**src/rtl/vga_timing_pkg.sv**
```systemverilog
// Shared 640x480@60 raster constants for the timing, colour and
// frame-buffer blocks.
package vga_timing_pkg;

  localparam int H_VIS  = 640;
  localparam int H_FP   = 16;
  localparam int H_SYNC = 96;
  localparam int H_BP   = 48;

  localparam int V_VIS  = 480;
  localparam int V_FP   = 10;
  localparam int V_SYNC = 2;
  localparam int V_BP   = 33;

  localparam int H_TOTAL = H_VIS + H_FP + H_SYNC + H_BP;
  localparam int V_TOTAL = V_VIS + V_FP + V_SYNC + V_BP;

  // Level driven on hsync/vsync during the pulse.
  localparam logic SYNC_ON = 1'b0;

endpackage

```
**src/rtl/sync_delay.sv**
```systemverilog
// Enabled shift register with a per-bit reset value; DEPTH=0 is a
// straight passthrough.
module sync_delay #(
  parameter int               WIDTH   = 1,
  parameter int               DEPTH   = 1,
  parameter logic [WIDTH-1:0] RST_VAL = '0
) (
  input  logic             clk,
  input  logic             rst_n,
  input  logic             en,
  input  logic [WIDTH-1:0] d,
  output logic [WIDTH-1:0] q
);

  if (DEPTH == 0) begin : g_pass
    logic unused;
    assign unused = ^{clk, rst_n, en};
    assign q = d;
  end else begin : g_pipe
    logic [WIDTH-1:0] stage [DEPTH];

    always_ff @(posedge clk or negedge rst_n) begin
      if (!rst_n) begin
        for (int i = 0; i < DEPTH; i++)
          stage[i] <= RST_VAL;
      end else if (en) begin
        stage[0] <= d;
        for (int i = 1; i < DEPTH; i++)
          stage[i] <= stage[i-1];
      end
    end

    assign q = stage[DEPTH-1];
  end

endmodule

```
**src/rtl/vga_timing_gen.sv**
```systemverilog
// Raster scan counter with registered decodes aligned to pos, plus a
// delayed copy of active/hsync/vsync to meet the registered colour.
module vga_timing_gen
  import vga_timing_pkg::*;
#(
  parameter int H_VIS    = vga_timing_pkg::H_VIS,
  parameter int H_FP     = vga_timing_pkg::H_FP,
  parameter int H_SYNC   = vga_timing_pkg::H_SYNC,
  parameter int H_BP     = vga_timing_pkg::H_BP,
  parameter int V_VIS    = vga_timing_pkg::V_VIS,
  parameter int V_FP     = vga_timing_pkg::V_FP,
  parameter int V_SYNC   = vga_timing_pkg::V_SYNC,
  parameter int V_BP     = vga_timing_pkg::V_BP,
  parameter int POS_W    = 10,
  parameter int SYNC_DLY = 1
) (
  input  logic             clk25MHz,
  input  logic             rst_n,
  input  logic             en,
  output logic [POS_W-1:0] pos_x,
  output logic [POS_W-1:0] pos_y,
  output logic             active,
  output logic             hsync,
  output logic             vsync,
  output logic             line_start,
  output logic             frame_start,
  output logic             active_d,
  output logic             hsync_d,
  output logic             vsync_d
);

  typedef logic [POS_W-1:0] pos_t;

  localparam int H_TOT = H_VIS + H_FP + H_SYNC + H_BP;
  localparam int V_TOT = V_VIS + V_FP + V_SYNC + V_BP;

  localparam bit CFG_OK = (H_TOT - 1 < (1 << POS_W))
                       && (V_TOT - 1 < (1 << POS_W));

  // Inclusive bounds keep every constant within H/V_TOT-1.
  localparam pos_t X_LAST = pos_t'(H_TOT - 1);
  localparam pos_t Y_LAST = pos_t'(V_TOT - 1);
  localparam pos_t X_VEND = pos_t'(H_VIS - 1);
  localparam pos_t Y_VEND = pos_t'(V_VIS - 1);
  localparam pos_t HS_BEG = pos_t'(H_VIS + H_FP);
  localparam pos_t HS_END = pos_t'(H_VIS + H_FP + H_SYNC - 1);
  localparam pos_t VS_BEG = pos_t'(V_VIS + V_FP);
  localparam pos_t VS_END = pos_t'(V_VIS + V_FP + V_SYNC - 1);

  localparam logic [2:0] DLY_RST = {1'b0, ~SYNC_ON, ~SYNC_ON};

  pos_t next_x;
  pos_t next_y;
  logic x_wrap;
  logic in_act;
  logic in_hs;
  logic in_vs;
  logic [2:0] dly_q;

  always_comb begin
    x_wrap = (pos_x == X_LAST);
    next_x = x_wrap ? '0 : pos_x + pos_t'(1);
    next_y = pos_y;
    if (x_wrap)
      next_y = (pos_y == Y_LAST) ? '0 : pos_y + pos_t'(1);
  end

  assign in_act = (next_x <= X_VEND) && (next_y <= Y_VEND);
  assign in_hs  = (next_x >= HS_BEG) && (next_x <= HS_END);
  assign in_vs  = (next_y >= VS_BEG) && (next_y <= VS_END);

  always_ff @(posedge clk25MHz or negedge rst_n) begin
    if (!rst_n) begin
      pos_x       <= X_LAST;
      pos_y       <= Y_LAST;
      active      <= 1'b0;
      hsync       <= ~SYNC_ON;
      vsync       <= ~SYNC_ON;
      line_start  <= 1'b0;
      frame_start <= 1'b0;
    end else if (en) begin
      pos_x       <= next_x;
      pos_y       <= next_y;
      active      <= in_act;
      hsync       <= in_hs ? SYNC_ON : ~SYNC_ON;
      vsync       <= in_vs ? SYNC_ON : ~SYNC_ON;
      line_start  <= (next_x == '0);
      frame_start <= (next_x == '0) && (next_y == '0);
    end
  end

  sync_delay #(
    .WIDTH   (3),
    .DEPTH   (SYNC_DLY),
    .RST_VAL (DLY_RST)
  ) u_dly (
    .clk   (clk25MHz),
    .rst_n (rst_n),
    .en    (en),
    .d     ({active, hsync, vsync}),
    .q     (dly_q)
  );

  assign active_d = dly_q[2];
  assign hsync_d  = dly_q[1];
  assign vsync_d  = dly_q[0];

  cfg_ok_a: assert property (@(posedge clk25MHz) CFG_OK)
    else $error("vga_timing_gen: POS_W too small for H/V total");

endmodule

```
**config.mk**
```make
export PLATFORM = asap7
export DESIGN_NAME = vga_timing_gen
export DESIGN_NICKNAME = d
export VERILOG_FILES = /design/src/rtl/vga_timing_pkg.sv /design/src/rtl/sync_delay.sv /design/src/rtl/vga_timing_gen.sv
export SDC_FILE = /design/constraint.sdc
export NUM_CORES = 1
export LEC_CHECK = 0
export BUFFER_PORTS_ARGS = -buffer_cell BUFx2_ASAP7_75t_R
export CAP_MARGIN = 20
export CORE_MARGIN = 2
export CORE_UTILIZATION = 50
export CORNER = TC
export CTS_CLUSTER_SIZE = 14
export DETAILED_ROUTE_END_ITERATION = 7
export PLACE_DENSITY_LB_ADDON = 0.08
export SETUP_SLACK_MARGIN = 10.0
export SLEW_MARGIN = 5
export SYNTH_ARGS = -nofsm -noshare
export SYNTH_HDL_FRONTEND = slang
export SYNTH_HIERARCHICAL = 1
export SYNTH_MINIMUM_KEEP_SIZE = 0
export SYNTH_SLANG_ARGS = --single-unit
```
**constraint.sdc**
```tcl
# times in ps, capacitances in fF
create_clock -name clk25MHz -period 510 [get_ports clk25MHz]
set_clock_uncertainty 20 [all_clocks]
set_input_delay 76.5 -clock clk25MHz [delete_from_list [all_inputs] [get_ports clk25MHz]]
set_output_delay 76.5 -clock clk25MHz [all_outputs]
set_load 10 [all_outputs]
```
# Yosys cells after proc, flatten, opt, wreduce, memory -nomap -nowiden

Cells that the tools add are included.

Register bits: 28
Latch bits: 0
Bits in writable memories: 0
Memory bits (read-only): 0
Output and inout bits: 28
Memories kept: 0

$add $sub $neg: 2
Multipliers: 0
Div/mod/pow operators: 0
Magnitude comparators: 6
Equality and inequality tests: 2
Shift operators: 0
Multiplexer cells: 5
Bitwise logic cells: 0
Reduce and logical (&&, ||, !) cells: 6

Operator list:

| kind                  | number |
|---|---|
| $mux 10               | 3 |
| $add 10x1->10 const B | 2 |
| $eq 10x10->1 const B  | 2 |
| $le 10x10->1 const B  | 2 |
| $le 10x9->1 const B   | 2 |
| $logic_not 10->1      | 2 |
| $ge 10x10->1 const B  | 1 |
| $ge 10x9->1 const B   | 1 |
| $logic_and 1x1->1     | 4 |
| $mux 1                | 2 |

# Depth between registers and ports, before layout

Gate-level depths: netlist (run 1).

Depth after elaboration: 6
Depth in mapped cells: 8
Mapped depth without buffers: 6

# By module

Netlist (run 1), hierarchy kept.

Modules (own cells, without submodules):

| module         | times used | cells an instance | area each (um2) | sequential area each (um2) |
|---|---|---|---|---|
| vga_timing_gen | 1          | 160               | 21.972          | 9.477 |
| sync_delay     | 1          | 13                | 1.881           | 1.137 |

# Worst setup path after synthesis (run 1)

Ideal clock, no wire load.

Path kind: reg-to-reg
Start point: reg pos_x[3]
End point: reg pos_y[8]
Arrival time: 340.3 ps
Required time: 463.9 ps
Setup slack: 123.6 ps
Stages on the path, launching flop included: 8
Path buffers: 1
Period minus slack after synthesis: 386.4 ps
Cell sequence: DFFASRHQNx1 -> OR5x1 -> BUFx3 -> OR5x1 -> OR4x2 -> OR2x2 -> OR4x1 -> XNOR2x1

Longest elaborated chain between the ends: 2

RTL lines:

| what                     | line                 | source |
|---|---|---|
| start: declaration       | vga_timing_gen.sv:20 | `output logic [POS_W-1:0] pos_x,` |
| start signal: assignment | vga_timing_gen.sv:82 | `pos_x <= next_x;` |
| $eq 10x10->1             | vga_timing_gen.sv:61 | `x_wrap = (pos_x == X_LAST);` |
| $mux 10                  | vga_timing_gen.sv:64 | `if (x_wrap)` |
| end signal: assignment   | vga_timing_gen.sv:83 | `pos_y <= next_y;` |
| end: declaration         | vga_timing_gen.sv:21 | `output logic [POS_W-1:0] pos_y,` |

Every way passes these cells.
A chain may end at the register's enable or synchronous reset.

# Worst setup path after layout (run 1)

Ends and elaborated chain as after synthesis.

==> results.md, run 1 <==
- The library cell occupying the most area in the post-synthesis netlist is DFFASRHQNx1.
- The routed layout has 1742 vias.
- The synthesis-stage register bit count is 28.
- The worst relative slew slack is 0.545.
- The area share of the largest cell type after synthesis is 0.445.
- The routed design has 466 um of wire.
- The remaining antenna violation count after routing is 0.
- After layout, the worst setup slack is 99.8 ps.
- The clock passes through at most 2 buffers.
- The final design area excluding fillers is 28.4 sq um.
- For this run, asynchronously set or reset flops after synthesis account for 1.00.
- The worst setup path category is reg -> reg.
- The final-stage net count is 231.
- The mapped netlist covers 23.9 sq um.
- The path class of the tightest hold or removal check is in -> async.
- The final sum of negative setup slack is 0 ps.
- The count of final max-slew check failures came to 0.
- The number of failing hold endpoints at the final stage is 0.
- The initial cell density of the core is 0.541.
- The analysis attributes to cell leakage a power of 18.7 nW.
- The average wire per cell in the routed design is 1.69 um.
- The clock sink count is 28.
- Once detailed placement completed, the half-perimeter wirelength came to 365 um.
- Summing all placed instances gives a cell area of 28.1 sq um.
- The total setup violations reported at the end of the flow is 0.
- The die is 10.9 um wide.
- The transition at the pin with the smallest max-transition slack is 145 ps.
- Relative to the synthesized area, the layout overhead comes to 19.1%.
- The weighted congestion at the end of routability-driven global placement is 0.510.
- Setup repair after global routing left no endpoint under its margin.
- The buffers inserted during post-CTS setup optimization is 0.
- In the final layout, the share of cells above drive strength 1 is 0.295.
- The number of vias per cell after detailed routing is 6.33.
- The max-cap check violation count is 0.
- The depth of the CTS H-tree is 1.
- Sorting the synthesized cells by area gives the leading types as DFFASRHQNx1, XNOR2x2, INVx1, NOR2x1, OR3x1.
- After detailed routing, the number of remaining DRC violations is 0.
- The time the final worst path needs with I/O delays and setup is 410 ps.
- The count of yosys warnings during synthesis is 33.
- The count of different cell masters after synthesis is 30.
- The row count is 24.
- The count of instances resized after the clock tree is built is 0.
- The worst slack at placement is 104 ps.
- The nature of the critical path endpoint is a flop.
- Power comes to 0.268 mW.
- The detailed-router iteration count before antenna repair is 3.
- The number of global-route vias before repair came to 1563.
- The worst setup path is launched from a flop.
- In this run the mean area of a mapped cell was 0.138 sq um.
- The global routing usage summed across all routing layers is 0.0479.
- Entering global routing, the biggest net connects 29 pins.
- The global route total overflow is 0.
- The run finished with clean final reports.
- By count the netlist is led by DFFASRHQNx1, INVx1, NOR2x1, OR3x1, AO21x1.
- The share of the core filled with cells in the final layout is 0.645.
- The area of the die is 119 sq um.
- The die is 10.9 um tall.
- Counting every instance in the synthesized netlist gives 173.
- In this run the standard cell core region covers 44.1 sq um.
- The count of input and output buffers is 30.
- The clock transition time at the flip-flop clock pins of the worst setup and hold paths is 47 ps.
- In this run the worst path has a maximum fanout of 8.
- The number of buffers added to fix hold violations after cts is 0.
- The clock insertion delay at the later pin of the skew report is 54 ps.
- The global-route wire length before repair is 761 um.
- The maximum achievable frequency is 2.44 GHz.
- IR analysis of the VDD net gives a maximum drop of 1.84 mV.
- TritonCTS built the clock tree.
- Clock tree synthesis selected as its root buffer the cell BUFx2.
- For the worst setup path, the data arrival time is 426 ps.
- The share of synthesized area occupied by flip-flops and latches is 0.445.
- The power density normalized to cell area is 9430 nW/um^2.
- The worst path required time is 525 ps.
- The number of fillers in the final layout is 254.
- The first routing iteration left 29 violations.
- The number of buffers created by CTS is 3.
- The commonest register cell after synthesis is DFFASRHQNx1.
- The repair_antennas step left the layout with diodes totalling 0.
- Dividing the final minimum period by the clock period gives 0.804.
- 31 I/O pins were placed.
## worst max-delay path, cell delays in order, from the launching register on
cell and delay, ps:
DFFASRHQNx1 85, OR5x1 75, OR5x1 57, OR4x2 60
OR2x2 36, OR4x1 44, XNOR2x1 14
## report_power, final
part / internal (mW) / switching (mW)
combinational: 0.0464 / 0.0944
sequential: 0.0770 / 0.0232
clock: 0.00701 / 0.0199
## cells by family after synthesis
logic type             Yosys count  synth area share
AND/OR/NAND/NOR                 67             0.270
AO/OA/AOI/OAI                   30             0.134
XOR/XNOR                        11            0.0752
flip-flops                      28             0.445
other                            2           0.00367
buffers and inverters           35            0.0727
## cells in the final DEF, fill, tap and decap left out, types with 2 or more instances in the layout
master / n
AND5x1: 4
XNOR2x1: 2
AND3x1: 4
DFFASRHQNx1: 28
NAND2x1: 5
XNOR2x2: 9
OA21x2: 3
OR3x1: 11
AOI21x1: 3
INVx1: 28
OR5x1: 5
NOR2x1: 13
TIEHIx1: 28
BUFx2: 33
AND4x1: 4
AO21x2: 3
OR2x2: 6
NAND3x1: 2
AO21x1: 10
OR4x1: 5
OAI21x1: 6
AND2x2: 7
## sequential cells by signal, indices dropped and copies added (netlist names)
name	count
active	1
frame_start	1
hsync	1
line_start	1
pos_x	10
pos_y	10
u_dly/q	3
vsync	1
## routing by layer
| layer | GRT usage | share of wire | wire, um |
|---|---|---|---|
| M2 | 0.109 | 0.38 | 177 |
| M3 | 0.0960 | 0.50 | 234 |
| M4 | 0.0126 | 0.090 | 42 |
| M5 | 0.0136 | 0.024 | 11 |
| M6 | 0 | 0 | 0 |
| M7 | 0 | 0 | 0 |
## cell type report
cell class              count  area, sq um  area share
clock inverters             1       0.0729     0.00257
multi-input cells         108         11.4       0.402
well taps                  48         1.40      0.0493
clock buffers               3        0.219     0.00770
flip-flops and latches     28         10.6       0.374
repair buffers             30         2.19      0.0770
inverters                  29         1.28      0.0452
tie cells                  28         1.22      0.0431
## metrics by stage
stage | instances | hold slack (ps)
6_report | 275 | 18.6
5_1_grt | 275 | 19.9
4_1_cts | 275 | 19.6
3_5_place_dp | 271 | 39.8
3_3_place_gp | 271 | 38.7
2_1_floorplan | 199 | 29.8
## path summary, 6_finish.rpt
kind	from	endpoint	slack [ps]	cells past startpoint
worst max register to register	pos_x[3]	pos_y[8]	100	6
min in group clk25MHz	hsync	hsync	39	1
worst max-delay path	pos_x[3]	pos_y[8]	100	6
worst min register to register	hsync	hsync	39	1
max in group asynchronous	rst_n	vsync	381	1
worst min-delay path	rst_n	pos_x[5]	19	1
Note: power is estimated with default switching activity, not from simulation.
==> run 2: changes to the inputs <==
- clock period: 510 -> 379 ps (I/O delays scaled with it)
==> results.md, run 2 (synthesized netlist as in run 1, its figures left out) <==
- The share of the core filled with cells in the final layout is 0.672.
- The count of final max-slew check failures came to 0.
- The top fanout value on the critical path is 4.
- The total overflow left after global routing is 0.
- The count of antenna diodes in the layout is 0.
- The flow ran to the end, and the final reports show no timing, DRC or antenna violations.
- In this run the count of I/O pins placed on the die edge is 31.
- In the final design database the tool counted 245 nets.
- In the layout the commonest cells are BUFx2, INVx1, DFFASRHQNx1, TIEHIx1.
- Broken down by cell family, the worst path's largest delay share belongs to simple AND/OR/NAND/NOR gates.
- The maximum root-to-sink buffer count is 2.
- The total area inside the core boundary comes to 44.1 sq um.
- At the end of routability-driven placement, the weighted congestion stood at 0.519.
- For this run, the slowest stage of the critical path takes 71 ps.
- The smallest clock period supported by the final layout is computed as 358 ps.
- The later pin in the worst-skew pair is clocked with a latency of 54 ps.
- The wire length on M2 is 192 um.
- The count of buffering cells on the critical path with inverters included is 0.
- For the worst setup path, the data arrival time is 379 ps.
- The total setup violations reported at the end of the flow is 0.
- Dividing the detail-routed via count by the number of cells gives 6.22.
- The number of failing hold endpoints at the final stage is 0.
- The routed design uses 242 um of M3 wire.
- VDD sags by at most 2.85 mV.
- The clock transition time at the flip-flop clock pins of the worst setup and hold paths is 50 ps.
- For this run, design rule violations remaining after detail routing come to 0.
- The count of input and output buffers is 30.
- The transition at the pin with the smallest max-transition slack is 144 ps.
- The worst slack at placement is 17.1 ps.
- The number of global-route vias before repair came to 1600.
- The HPWL reported at the end of detailed placement is 384 um.
- The DRC violation total after the first TritonRoute iteration is 63.
- The most common library cell in the layout ignoring fill and taps is BUFx2.
- Clock tree synthesis found a total of 28 sinks.
- For this run, the total global-route usage over all layers was measured as 0.0499.
- Of the available clock period, the critical path in the final layout requires 0.946.
- The tool flagged a number of max-cap violations equal to 0.
- The worst setup path category is reg -> reg.
- For the final routed database, the setup TNS stands at 0 ps.
- Setup repair after global routing left no endpoint under its margin.
- The power density normalized to cell area is 12800 nW/um^2.
- After layout, the worst setup slack is 20.5 ps.
- The number of buffers created by CTS is 3.
- The count of instances resized after the clock tree is built is 0.
- Wire segments on M4 add up to 38 um in the final route.
- The area of the die is 119 sq um.
- The initial utilization of the core area, before any placement, comes to 0.541.
- The nature of the critical path endpoint is a flop.
- In this run the number of H-tree levels came out at 1.
- The most prevalent standard cell on the critical path is OR5x1.
- The first global-routing pass estimated 794 um of wire.
- The detailed-router iteration count before antenna repair is 3.
- The worst setup path is launched from a flop.
- The library cell used as clock root buffer is BUFx2.
- Timing would allow up to 2.79 GHz.
- The fraction of layout cells with a size suffix above 1 is 0.336.
- On the critical path, the stage with the largest delay is an instance of DFFASRHQNx1.
- Measured along the y axis, the die boundary spans 10.9 um.
- The signal on the critical path passes through OR5x1, OR5x1, OR4x2, OR2x2, OR3x1, XNOR2x2.
- The number of vias in the routed layout is 1797.
- The TritonCTS clock tree is done.
- Row generation in the floorplan step produced 24 rows.
- In this run the static leakage power is 20.5 nW.
- The min-delay analysis places its worst path in the category in -> async.
- The detail route stage leaves a number of antenna-violating nets equal to 0.
- Entering global routing, the biggest net connects 29 pins.
- The average wire per cell in the routed design is 1.66 um.
- Relative to the synthesized area, the layout overhead comes to 24.2%.
- From left edge to right edge, the die measures 10.9 um.
- The worst pin sits at a relative slew slack of 0.550.
- Data on the critical path is required at its endpoint by 399 ps.
- The total length of routed wires is 480 um.
## run 2: repair_timing
action | CTS | global route
hold endpoints to repair | 0 | 1
pin swaps | 1 | 3
hold buffers | 0 | 1
setup buffers | 1 | 0
endpoints found under the setup margin | 1 | 4
## run 2: routing by layer
layer,up-vias,track usage,share of wire
M1,689,-,-
M2,960,0.114,0.40
M3,128,0.102,0.50
M4,20,0.0143,0.079
M5,0,0.0102,0.015
M6,0,0,0
M7,-,0,0
## run 2: worst register-to-register path, stage delays in order, from the launching register on
cell	delay (ps)
DFFASRHQNx1	71
OR5x1	57
OR5x1	54
OR4x2	52
OR2x2	33
OR3x1	31
XNOR2x2	30
## run 2: worst paths after layout
path | start | end | slack [ps] | cells after the start
max in group asynchronous | rst_n | pos_y[2] | 254 | 2
max reg2reg | pos_x[0] | pos_y[7] | 21 | 6
min reg2reg | hsync | hsync | 39 | 1
max | pos_x[0] | pos_y[7] | 21 | 6
min | rst_n | line_start | 16 | 2
min in group clk25MHz | en | u_dly/q[1] | 34 | 3
## run 2: final cells by class
type / count / area [sq um]
Multi-Input combinational cell: 108 / 11.4
Inverter: 29 / 1.28
Clock inverter: 1 / 0.0729
Sequential cell: 28 / 10.6
Tie cell: 28 / 1.22
Tap cell: 48 / 1.40
Clock buffer: 3 / 0.219
Fill cell: 242 / 14.5
Timing Repair Buffer: 44 / 3.40
## run 2: power by group
| group | internal [mW] | switching [mW] | total (mW) |
|---|---|---|---|
| clock network | 0.00942 | 0.0266 | 0.0360 |
| registers | 0.104 | 0.0178 | 0.121 |
| logic | 0.0784 | 0.145 | 0.223 |
## run 2: stage by stage
step	instances	hold WS (ps)	power [mW]	area, sq um
floorplan	199	10.2	0.292	25.0
global placement	283	38.8	0.346	29.2
detailed placement	283	40.8	0.349	29.2
CTS	288	0.596	0.383	29.6
global route	289	15.4	0.394	29.6
finish	289	15.8	0.381	29.6
==> run 3: changes to the inputs <==
- REMOVE_ABC_BUFFERS: unset -> 1
==> results.md, run 3 (synthesized netlist as in run 1, its figures left out) <==
- The worst setup path category is reg -> reg.
- The global route total overflow is 0.
- The worst-case vdd ir drop is 3.31 mV.
- Clock tree synthesis inserted a total of 3 buffers.
- Entering global routing, the biggest net connects 29 pins.
- In this run the tool buffered the top-level ports with 30 buffer cells.
- Once routing completed, OpenROAD measured the worst setup slack at 17.4 ps.
- The internal power is 0.201 mW.
- TritonCTS built the clock tree.
- The routed design could run at a clock period as short as 362 ps.
- The power density normalized to cell area is 13100 nW/um^2.
- After detailed routing, the wire length on M2 is 185 um.
- For this run, the total global-route usage over all layers was measured as 0.0491.
- The detailed router placed 1813 vias in this run.
- At the end of routability-driven placement, the weighted congestion stood at 0.530.
- The top fanout value on the critical path is 4.
- The average wire per cell in the routed design is 1.66 um.
- The first global-routing pass estimated 782 um of wire.
- The M3 wire length is 240 um.
- The final layout contains 244 nets.
- Relative to the synthesized area, the layout overhead comes to 24.3%.
- For this design the static power due to leakage is 20.5 nW.
- With fillers left out, the area of the finished cells amounts to 29.7 sq um.
- For the pin with the worst max-slew slack, the measured transition is 142 ps.
- The critical path data arrival time is 380 ps.
- The max-cap check violation count is 0.
- The depth of the CTS H-tree is 1.
- After routing, the total negative slack on setup checks comes to 0 ps.
- In this run the register-to-register setup slack is 17 ps.
- Clock-pin slew was measured on the worst setup and hold paths at 47 ps.
- Of the cells placed in the final design, the portion with a size suffix greater than 1 is 0.333.
- The count of antenna diodes in the layout is 0.
- The final worst-path cycle share is 0.954.
- Of the total power, combinational logic draws 0.583.
- The total setup violations reported at the end of the flow is 0.
- Setup repair after global routing left no endpoint under its margin.
- Measured against its own limit, the worst slew margin works out to 0.557.
- The first detailed-routing pass took 4 iterations.
- The number of vias per cell after detailed routing is 6.30.
- The floorplan die height is 10.9 um.
- The row count is 24.
- The tightest hold path in the finished design has a slack of 1.21 ps.
- The type of origin of the critical path is a flop.
- Summed over all nets, the switching power comes to 0.188 mW.
- The die covers 119 sq um.
- The clock sink count is 28.
- The worst slack at placement is 16.0 ps.
- The number of failing hold endpoints at the final stage is 0.
- Overall power consumption after layout is estimated at 0.389 mW.
- The clock insertion delay at the later pin of the skew report is 52 ps.
- The part of the power in registers is 0.307.
- The remaining antenna violation count after routing is 0.
- The count of final max-slew check failures is 0.
- The clock share of power is 0.109.
- The initial cell density of the core is 0.541.
- For this block, the routed nets add up to 479 um of wire.
- The total core area is 44.1 sq um.
- The library cells used most frequently in the layout, excluding fill and tap cells, are BUFx2, INVx1, DFFASRHQNx1, TIEHIx1.
- The nature of the critical path endpoint is a flop.
- The number of global-route vias before repair is 1648.
- The number of buffers added to fix hold violations after cts is 0.
- The worst path required time is 397 ps.
- Leaving out fill and tap cells, the most frequent cell in the layout is BUFx2.
- The detailed router finished its first iteration with 37 violations.
- Of the total power, the share spent switching nets is 0.483.
- The routed length on M4 is 42 um.
- The maximum root-to-sink buffer count is 2.
- The die width is 10.9 um.
- Summed over all nets, the half-perimeter wirelength after detailed placement is 374 um.
- The count of pins on the block boundary is 31.
- The class of the tightest hold or removal check is in -> async.
- Summing all placed instances gives a cell area of 29.2 sq um.
- The total DRC errors in the routed layout is 0.
- Derived from the worst setup path, the maximum achievable clock frequency is 2.77 GHz.
- The run finished with clean final reports.
- Clock tree synthesis selected as its root buffer the cell BUFx2.
## run 3: cell count changes in the layout (fill, tap and decap cells not counted)
cell / change
INVx3: -1
BUFx8: +1
BUFx2: -1
## run 3: what timing repair did
| action | 4_1_cts | 5_1_grt |
|---|---|---|
| resized for setup | 0 | 0 |
| setup buffers | 0 | 1 |
| pin swaps | 2 | 1 |
| endpoints found under the setup margin | 1 | 3 |
## run 3: per-layer routing
layer	GRT usage	vias up	share of wire
M6	0	0	0
M5	0.0119	0	0.021
M7	0	-	0
M4	0.0156	26	0.088
M3	0.0965	113	0.50
M1	-	686	-
M2	0.113	988	0.39
## run 3: power groups by stage
stage / sequential (mW) / combinational, mW / clock (mW)
after floorplan: 0.133 / 0.157 / 0
after global placement: 0.122 / 0.226 / 0
after detailed placement: 0.122 / 0.228 / 0
after CTS: 0.120 / 0.228 / 0.0434
after global routing: 0.121 / 0.235 / 0.0458
final: 0.119 / 0.227 / 0.0424
## run 3: stage by stage
stage               utilization  std cells
floorplan                     -        193
global placement          0.662        283
detailed placement        0.662        283
CTS                       0.671        287
global route              0.673        288
finish                    0.673        288
## run 3: area by class of cell
cell class	count	area (sq um)
Fill cell	252	14.4
Timing Repair Buffer	43	3.32
Inverter	29	1.28
Multi-Input combinational cell	108	11.4
Tap cell	48	1.40
Tie cell	28	1.22
Clock buffer	4	0.394
Sequential cell	28	10.6
## run 3: path summary, 6_finish.rpt
kind | from | endpoint | cells past startpoint
max | pos_x[0] | pos_y[7] | 6
min reg2reg | hsync | hsync | 1
min in group clk25MHz | en | pos_y[1] | 4
max in group asynchronous | rst_n | pos_x[1] | 1
max reg2reg | pos_x[0] | pos_y[7] | 6
min | rst_n | u_dly/q[2] | 1
## run 3: critical path, cell delays in order, from the launching register on
cell and delay (ps):
DFFASRHQNx1 69, OR5x1 56, OR5x1 52, OR4x2 52
OR2x2 33, OR3x1 33, XNOR2x2 31
